**config.mk**
```make
export PLATFORM = asap7
export DESIGN_NAME = fetch_unit
export DESIGN_NICKNAME = d
export VERILOG_FILES = /design/src/rtl/cpu_pkg.sv /design/src/rtl/fetch_buffer.sv /design/src/rtl/fetch_unit.sv
export SDC_FILE = /design/constraint.sdc
export NUM_CORES = 1
export LEC_CHECK = 0
export BUFFER_PORTS_ARGS = -buffer_cell BUFx3_ASAP7_75t_R
export CORE_MARGIN = 0.75
export CORE_UTILIZATION = 58
export CORNER = TC
export CTS_CLUSTER_SIZE = 16
export DETAILED_ROUTE_END_ITERATION = 10
export GPL_ROUTABILITY_DRIVEN = 0
export PLACE_DENSITY = 0.85
export SLEW_MARGIN = 20
export SYNTH_ARGS = -nofsm -noshare
export SYNTH_HDL_FRONTEND = slang
export SYNTH_HIERARCHICAL = 1
export SYNTH_MINIMUM_KEEP_SIZE = 0
export SYNTH_SLANG_ARGS = --single-unit
export TNS_END_PERCENT = 1
```
**constraint.sdc**
```tcl
# times in ps, capacitances in fF
create_clock -name clk -period 400 [get_ports clk]
set_input_delay 80 -clock clk [delete_from_list [all_inputs] [get_ports clk]]
set_output_delay 80 -clock clk [all_outputs]
set_load 2 [all_outputs]
```
**src/rtl/cpu_pkg.sv**
```systemverilog
// Shared CPU definitions: fetch FSM encoding, fetch constants and the
// pc/instruction pair carried between fetch and operand fetch.
package cpu_pkg;

    typedef enum logic [1:0] {
        ST_FETCH   = 2'd0,
        ST_SQUASH  = 2'd1,
        ST_BLOCKED = 2'd2
    } fetch_state_t;

    localparam logic [31:0] NOP_WORD = 32'h6800_0000;
    localparam logic [31:0] PC_STEP  = 32'd4;

    typedef struct packed {
        logic [31:0] pc;
        logic [31:0] insn;
    } fetch_word_t;

    function automatic logic [31:0] word_align(input logic [31:0] a);
        return {a[31:2], 2'b00};
    endfunction

endpackage

```
**src/rtl/fetch_buffer.sv**
```systemverilog
// Two-entry in-order buffer: output latch plus one skid slot behind it.
// The skid always drains into the latch before any newer word.
module fetch_buffer
    import cpu_pkg::*;
(
    input  logic        clk,
    input  logic        rst,
    input  logic        flush,
    input  logic        stall,
    input  logic        push,
    input  logic [31:0] push_pc,
    input  logic [31:0] push_insn,
    output logic        valid,
    output logic        skid_full,
    output logic [31:0] instruction,
    output logic [31:0] pc
);

    fetch_word_t skid_q;
    logic        load;

    assign load = !stall || !valid;

    always_ff @(posedge clk) begin
        if (rst) begin
            valid       <= 1'b0;
            skid_full   <= 1'b0;
            instruction <= '0;
            pc          <= '0;
            skid_q      <= '0;
        end else if (flush) begin
            valid     <= 1'b0;
            skid_full <= 1'b0;
        end else if (load) begin
            if (skid_full) begin
                pc          <= skid_q.pc;
                instruction <= skid_q.insn;
                valid       <= 1'b1;
                skid_full   <= push;
                if (push) begin
                    skid_q <= '{pc: push_pc, insn: push_insn};
                end
            end else begin
                valid <= push;
                if (push) begin
                    pc          <= push_pc;
                    instruction <= push_insn;
                end
            end
        end else if (push) begin
            skid_q    <= '{pc: push_pc, insn: push_insn};
            skid_full <= 1'b1;
        end
    end

endmodule

```
**src/rtl/fetch_unit.sv**
```systemverilog
// Instruction fetch stage: single-outstanding memory requester with
// redirect squashing and a skid-buffered output toward operand fetch.
module fetch_unit
    import cpu_pkg::*;
#(
    parameter logic [31:0] RESET_PC = 32'h0000_0000
) (
    input  logic        clk,
    input  logic        rst,
    input  logic        stall,
    input  logic        isBranchTaken,
    input  logic [31:0] branchPC,
    output logic        imem_req,
    output logic [31:0] imem_addr,
    input  logic        imem_ack,
    input  logic [31:0] imem_rdata,
    output logic        valid,
    output logic [31:0] instruction,
    output logic [31:0] PC
);

    fetch_state_t state_q, state_d;
    logic [31:0]  addr_q, addr_d;
    logic [31:0]  target_q, target_d;
    logic [31:0]  branch_tgt;
    logic         armed_q;
    logic         ack;
    logic         push;
    logic         flush;
    logic         skid_full;

    assign branch_tgt = word_align(branchPC);
    assign imem_req   = !rst && (state_q != ST_BLOCKED);
    assign imem_addr  = addr_q;
    // The first post-reset cycle may still carry an ack for an abandoned request.
    assign ack        = imem_ack && imem_req && armed_q;
    assign flush      = isBranchTaken;

    always_comb begin
        state_d  = state_q;
        addr_d   = addr_q;
        target_d = target_q;
        push     = 1'b0;
        unique case (state_q)
            ST_FETCH: begin
                if (isBranchTaken) begin
                    if (ack) begin
                        addr_d = branch_tgt;
                    end else begin
                        target_d = branch_tgt;
                        state_d  = ST_SQUASH;
                    end
                end else if (ack) begin
                    push   = 1'b1;
                    addr_d = addr_q + PC_STEP;
                    if (valid && stall) begin
                        state_d = ST_BLOCKED;
                    end
                end
            end
            ST_SQUASH: begin
                if (isBranchTaken) begin
                    target_d = branch_tgt;
                end
                if (ack) begin
                    addr_d  = isBranchTaken ? branch_tgt : target_q;
                    state_d = ST_FETCH;
                end
            end
            ST_BLOCKED: begin
                if (isBranchTaken) begin
                    addr_d  = branch_tgt;
                    state_d = ST_FETCH;
                end else if (!skid_full || !stall) begin
                    state_d = ST_FETCH;
                end
            end
            default: state_d = ST_FETCH;
        endcase
    end

    always_ff @(posedge clk) begin
        if (rst) begin
            state_q  <= ST_FETCH;
            addr_q   <= word_align(RESET_PC);
            target_q <= '0;
            armed_q  <= 1'b0;
        end else begin
            state_q  <= state_d;
            addr_q   <= addr_d;
            target_q <= target_d;
            armed_q  <= 1'b1;
        end
    end

    fetch_buffer u_buf (
        .clk         (clk),
        .rst         (rst),
        .flush       (flush),
        .stall       (stall),
        .push        (push),
        .push_pc     (addr_q),
        .push_insn   (imem_rdata),
        .valid       (valid),
        .skid_full   (skid_full),
        .instruction (instruction),
        .pc          (PC)
    );

endmodule
```
==> flow_summary.ini, run 1 <==
[status]
outcome = completed

[die]
ioPinCount = 167
die_x_um = 17.7
core-area_um2 = 257
initial_core_util_pct = 58.9
die_h_um = 17.7
die_area_um2 = 312
fp-row-count = 59

[cells_and_area]
fin_util_pct = 66.5
drive_gt1_share_pct = 34.5
nets = 1465
syn2layout_area_growth_pct = 12.9
design_area_um2 = 171
instances_no_fill = 1526
antenna_cells_inserted = 0

[global_route]
grt_pass1_wl_um = 4950
grt_use_m4_pct = 1.99
grt.m2_usage_pct = 30.4
gr-max-usage-layer = M2
grt.overflow.total = 0
m3_usage_pct = 24.4
grt_pass1_vias = 10300
grt_max_degree = 129
grt_util_all_layers_pct = 12.1

[route]
vias = 11500
wl_per_cell_um = 2.06
ant_nets = 0
routed_wl_um = 3150
first_iter_violations = 326
drc = 0
avgViaCountPerCell = 7.52
dr.pass1.iters = 4

[logic_synthesis]
yosys-top-cells-count = DFFHQNx1, INVx1, AO21x1
synth_fp_nets = 1360
ys_seq_area_share_pct = 37.9
synthArstFlopShare_pct = 0
syn-cell-area_um2 = 151
synth_cells = 1291
synth_top_area_share_pct = 37.9
syn_avg_cell_area_um2 = 0.117
ys_types = 37
synth_seq_cells = 197
yosysMostFrequentCell = DFFHQNx1
yosys.area.top_type = DFFHQNx1
yosysWarnings = 33
synth_area_leaders = DFFHQNx1, AO21x1, OA211x2
synthFlopType = DFFHQNx1

[job]
cap_violations = 0

[clock_tree]
cts_setup_buffers = 0
worstSkewPairLatency_ps = 86
clk_path_buf_depth = 2
cts-htree-levels = 4
cts_tree = built
cts_buffers = 17
cts.clk_slew.worst_paths_ps = 19
cts_sinks = 197
holdBufCountCts = 0
cts_resized = 0
cts_root_buf = BUFx4

[power_and_ir_drop]
p_per_area_nw_per_um2 = 7290
ir_drop_mv = 3.21
power.leakage_nw = 172

[setup_path]
setup.worst_path.end_class = flop
startpoint_type = flop
worstPathArrival_ps = 432
reg2reg_slack_ps = 32
required_ps = 464
worst-path-buf-inv = 0
path_max_fanout = 11
rr_startpoint = imem_addr[2]
critPathMaxStageDelay_ps = 71
rr_worst_depth = 6
crit_path_top_delay_cell = DFFHQNx1
crit_chain = OR5x2 > OR4x2 > OR3x1 > OR4x1 > AO21x1 > AOI221x1
reg2reg_to = imem_addr[31]
critical_path.top_delay_family = simple AND/OR/NAND/NOR gates
crit_type = flop to flop

[placed_design]
place_area_um2 = 164
port_buffers = 164
dp_slack_ps = 32.7
hpwl_um = 2030
dpl.cell_count = 1495

[timing]
tightest_slew_ps = 231
final.period_utilization_pct = 92.0
setup_tns_ps = 0
skew_ps = 6.83
min_period_ps = 368
rsz0062_at_grt = false
drv_slew = 0
setup_slack_ps = 31.8
setup_viol = 0
fmax_mhz = 2720
hold_viol = 0
maxSlewHeadroom_pct = 27.9

[min_path]
min_path_cells = 3
min_from = branchPC[23]
whs_endpoint = imem_addr[23]
min_path_type = input pin to flop
-- routing by layer --
layer | vias up | routed length, um
M3 | 799 | 1500
M7 | - | 0
M4 | 102 | 341
M2 | 6048 | 1230
M5 | 0 | 79
M6 | 0 | 0
M1 | 4528 | -
-- sequential cells by signal (all words and copies together), names as in the netlist --
signal	flops
u_buf/skid_q	64
imem_addr	32
target_q	32
u_buf/instruction	32
u_buf/pc	32
state_q	2
armed_q	1
u_buf/skid_full	1
u_buf/valid	1
-- cells by family (layout without fill, tap and decap cells) --
family | Yosys count | after routing | synth area share (%)
buf+inv | 297 | 414 | 11.1
compound gates | 363 | 363 | 24.9
flops | 197 | 197 | 37.9
xor+xnor | 12 | 12 | 1.27
simple gates | 422 | 422 | 24.8
-- area by class of cell --
cell class	count	area [um^2]
flip-flops and latches	197	57.5
fillers	1358	86.2
clock buffers	19	4.24
well taps	118	3.44
repair buffers	191	17.3
inverters	192	8.47
clock inverters	12	2.90
multi-input cells	797	77.2
-- power breakdown --
part	leakage [nW]	switching [W]	internal, W	total (W)
sequential	43.4	0.0000112	0.000596	0.000607
clock	8.42	0.000248	0.000249	0.000497
combinational	121	0.0000711	0.0000710	0.000142
total	172	0.000330	0.000915	0.00125
-- worst max-delay path by stage --
stage / start / end / slack, ps / cells after the start
6_report: imem_addr[2] / imem_addr[31] / 32 / 6
5_1_grt: imem_addr[2] / imem_addr[31] / 26 / 6
3_5_place_dp: isBranchTaken / u_buf/skid_q[4] / 33 / 9
4_1_cts: imem_addr[2] / imem_addr[31] / 37 / 6
2_1_floorplan: rst / u_buf/skid_q[34] / 38 / 10
3_3_place_gp: isBranchTaken / u_buf/skid_q[3] / 34 / 9
-- metrics by stage --
| stage | hold slack, ps | power, W |
|---|---|---|
| after floorplan | 57.8 | 0.000735 |
| after global placement | 60.0 | 0.000769 |
| after detailed placement | 61.4 | 0.000771 |
| after CTS | 18.3 | 0.00125 |
| after global routing | 16.6 | 0.00127 |
| final | 20.3 | 0.00125 |
-- worst min-delay path: stages --
cell and delay [ps]:
BUFx3 17, AOI21x1 13, AOI21x1 10
-- cells in the final DEF (no fill, tap or decap), types with 3 or more instances in the layout --
cell,n
OR4x1,11
INVx1,188
INVx2,3
BUFx6f,10
XNOR2x2,11
CKINVDCx6p67,4
NOR2x1,104
OA211x2,102
OA21x2,21
OR4x2,3
AO22x1,3
AND3x1,78
AND2x2,101
AO21x1,188
OR3x1,80
OR2x2,13
AOI21x1,10
BUFx10,16
AO221x1,17
AOI211x1,3
DFFHQNx1,196
OAI21x1,8
AOI22x1,6
BUFx3,181
NAND2x1,20
No activity file was read; power rests on OpenSTA's default activity.
==> run 2: changes to the inputs <==
PLACE_DENSITY = 0.92   (was 0.85)
==> run 2 against run 1 <==
Effect of this change: flip-flop and latch count did not move; largest cell class unchanged; maximum frequency fell by 1.5%; register-to-register slack improved by 3 ps; clock skew barely moved.
==> flow_summary.ini, run 2 (synthesized netlist as in run 1, its figures left out) <==
[timing]
hold_viol = 0
final.period_utilization_pct = 93.5
skew_ps = 6.82
setup_tns_ps = 0
fmax_mhz = 2680
drv_slew = 0
setup_viol = 0
min_period_ps = 374
rsz0062_at_grt = false
maxSlewHeadroom_pct = 46.9
tightest_slew_ps = 170

[placed_design]
hpwl_um = 2130
port_buffers = 164
dpl.cell_count = 1498

[clock_tree]
cts.clk_slew.worst_paths_ps = 20
cts_resized = 0
clk_path_buf_depth = 2
cts-htree-levels = 4
holdBufCountCts = 0
worstSkewPairLatency_ps = 87
cts_root_buf = BUFx4
cts_setup_buffers = 0
cts_buffers = 17
cts_tree = built
cts_sinks = 197

[cells_and_area]
largest_reg_flops = 64
fin_util_pct = 66.4
instances_no_fill = 1530
max_flop_register = u_buf/skid_q
nets = 1468
fillCellCount = 1297
final_cell_mix = DFFHQNx1, INVx1, AO21x1
multiInputGateArea_um2 = 77.2
antenna_cells_inserted = 0
syn2layout_area_growth_pct = 12.8
layout_commonest_cell = DFFHQNx1
regArea_um2 = 57.5
drive_gt1_share_pct = 34.7

[die]
fp-row-count = 59
die_x_um = 17.7
die_area_um2 = 312
core-area_um2 = 257
ioPinCount = 167
initial_core_util_pct = 58.9
die_h_um = 17.7

[global_route]
grt_max_degree = 84
grt.overflow.total = 0
grt_util_all_layers_pct = 12.2
grt_pass1_wl_um = 5000
grt_pass1_vias = 10600

[power_and_ir_drop]
ir_drop_mv = 3.17
p_per_area_nw_per_um2 = 7330
power.leakage_nw = 173

[setup_path]
crit_type = flop to primary output
required_ps = 320
startpoint_type = flop
path_max_fanout = 13
worstPathArrival_ps = 294
setup.worst_path.end_class = primary output

[status]
outcome = completed

[route]
drc = 0
wl_per_cell_um = 2.08
avgViaCountPerCell = 7.57
dr.pass1.iters = 6
ant_nets = 0
vias = 11600
first_iter_violations = 419
routed_wl_um = 3180

[job]
cap_violations = 0

[min_path]
min_path_type = input pin to flop
[run 2: changes by cell type in the layout (fill, tap and decap cells not counted), moves of 2 or more]
cell	change
BUFx10	+3
BUFx3	+4
CKINVDCx6p67	-3
BUFx6f	-2
[run 2: cell type report]
cell class,count,area share [%]
Multi-Input combinational cell,797,45.2
Sequential cell,197,33.6
Clock buffer,22,2.79
Tap cell,118,2.01
Timing Repair Buffer,194,10.3
Clock inverter,10,1.13
Inverter,192,4.96
[run 2: worst paths after layout]
| kind | from | to | slack [ps] | cells past startpoint |
|---|---|---|---|---|
| max | state_q[0] | imem_req | 26 | 3 |
| min | branchPC[23] | imem_addr[23] | 21 | 3 |
| min reg2reg | target_q[0] | target_q[0] | 61 | 2 |
| max reg2reg | imem_addr[2] | imem_addr[31] | 35 | 6 |
[run 2: metrics by stage]
stage	hold slack [ps]	instance area, um^2	total power [W]	setup slack, ps
finish	20.8	171	0.00125	26.2
global route	14.6	171	0.00128	17.2
CTS	18.5	171	0.00126	29.3
detailed placement	59.3	164	0.000771	36.6
global placement	59.6	164	0.000769	39.3
floorplan	57.8	151	0.000735	37.8
[run 2: per-layer routing]
metal | part of all wire, % | routed length [um] | track usage [%] | vias up
M4 | 12 | 391 | 2.93 | 123
M2 | 36 | 1150 | 28.9 | 6046
M5 | 3.4 | 107 | 2.93 | 0
M7 | 0 | 0 | 0 | -
M1 | - | - | - | 4535
M6 | 0 | 0 | 0 | 0
M3 | 48 | 1530 | 24.9 | 875
[run 2: critical path, stage by stage, from the launching register on]
cell and delay [ps]:
DFFHQNx1 97, INVx1 51, OA21x2 38, BUFx3 20
[run 2: where the power goes]
part / internal (W) / switching, W / total, W
Sequential: 0.000596 / 0.0000117 / 0.000607
Combinational: 0.0000709 / 0.0000708 / 0.000142
Clock: 0.000267 / 0.000236 / 0.000504
==> run 3: changes to the inputs <==
CELL_PAD_IN_SITES_DETAIL_PLACEMENT = 0   (was default)
CELL_PAD_IN_SITES_GLOBAL_PLACEMENT = 1   (was default)
CORE_UTILIZATION = 45   (was 58)
==> run 3 against run 2 <==
Effect of this change: register-to-register slack better by 3 ps; highest routed layer unchanged; combinational power is essentially flat; largest cell class unchanged; total power fell by 1.5%; wire length grew 4.6%.
==> flow_summary.ini, run 3 (synthesized netlist as in run 1, its figures left out) <==
[route]
dr.pass1.iters = 4
vias = 11500
first_iter_violations = 343
ant_nets = 0
drc = 0
wl_per_cell_um = 2.15
routed_wl_um = 3330
avgViaCountPerCell = 7.40

[setup_path]
worstPathArrival_ps = 431
startpoint_type = flop
setup.worst_path.end_class = flop
required_ps = 469
rr_worst_depth = 6
path_max_fanout = 11
crit_type = flop to flop

[clock_tree]
holdBufCountCts = 0
cts-htree-levels = 4
cts_tree = built
cts_sinks = 197
clk_path_buf_depth = 2
worstSkewPairLatency_ps = 87
cts_buffers = 17
cts.clk_slew.worst_paths_ps = 19
cts_setup_buffers = 0
cts_resized = 0
cts_root_buf = BUFx4

[die]
die_x_um = 19.8
ioPinCount = 167
initial_core_util_pct = 45.7
fp-row-count = 67
die_area_um2 = 394
core-area_um2 = 331
die_h_um = 19.8

[timing]
maxSlewHeadroom_pct = 47.1
drv_slew = 0
fmax_mhz = 2760
rsz0062_at_grt = false
hold_viol = 0
skew_ps = 6.46
tightest_slew_ps = 169
min_period_ps = 362
final.period_utilization_pct = 90.4
setup_tns_ps = 0
setup_viol = 0

[cells_and_area]
nets = 1474
design_area_um2 = 171
layout_commonest_cell = DFFHQNx1
drive_gt1_share_pct = 35.0
fillCellCount = 1747
max_flop_register = u_buf/skid_q
final_cell_mix = DFFHQNx1, BUFx3, INVx1, AO21x1, NOR2x1
largest_reg_flops = 64
fin_util_pct = 51.5
syn2layout_area_growth_pct = 12.7
antenna_cells_inserted = 0

[min_path]
min_path_type = input pin to flop
min_path_cells = 3

[power_and_ir_drop]
power.leakage_nw = 173
ir_drop_mv = 3.46
p_per_area_nw_per_um2 = 7230
power_w = 0.00123

[placed_design]
port_buffers = 164
place_area_um2 = 165
hpwl_um = 2230

[status]
outcome = completed

[global_route]
grt_util_all_layers_pct = 10.1
grt.overflow.total = 0
grt_max_degree = 77
grt_pass1_wl_um = 5120
grt_pass1_vias = 10100

[job]
cap_violations = 0
## run 3: cell count changes in the layout (fill, tap and decap cells not counted), sizes merged
cell,delta
BUF,+6
CKINVDC,-4
INV,+4
## run 3: worst paths after layout
path                start       endpoint  slack, ps
max          imem_addr[3]  imem_addr[31]         38
min          branchPC[23]  imem_addr[23]         20
max reg2reg  imem_addr[3]  imem_addr[31]         38
min reg2reg   target_q[0]    target_q[0]         61
## run 3: layout make-up
cell class	count	area, um^2	share of cell area [%]
tap	134	3.91	2.29
inverter	192	8.47	4.96
clock buffer	22	4.55	2.67
clock inverter	10	1.02	0.598
multi-input combinational	797	77.2	45.2
sequential	197	57.5	33.7
timing repair buffer	200	18.0	10.6
## run 3: critical path, stage by stage, from the launching register on
cell	delay [ps]
DFFHQNx1	68
OR5x2	69
OR4x2	68
OR3x1	41
OR4x1	50
AO21x1	28
AOI221x1	16
## run 3: routing by layer
metal  routed length [um]  GRT usage (%)  share of wire [%]  vias up
M1                      -              -                  -     4547
M2                   1380           24.8                 41     6093
M3                   1520           19.4                 46      734
M4                    326           2.61                9.8      107
M5                    106           2.62                3.2        0
M6                      0              0                  0        0
M7                      0              0                  0        -
## run 3: stage by stage
step                setup WS [ps]  hold slack, ps  std cells
global route                 31.7            15.5       1552
finish                       38.2            20.3       1552
floorplan                    37.8            57.8       1291
detailed placement           37.2            60.5       1520
global placement             41.1            59.6       1520
CTS                          43.6            15.5       1552
## run 3: report_power, final
| group | switching, W | internal (W) |
|---|---|---|
| logic | 0.0000723 | 0.0000721 |
| registers | 0.0000108 | 0.000596 |
| clock network | 0.000231 | 0.000251 |
| total | 0.000314 | 0.000919 |
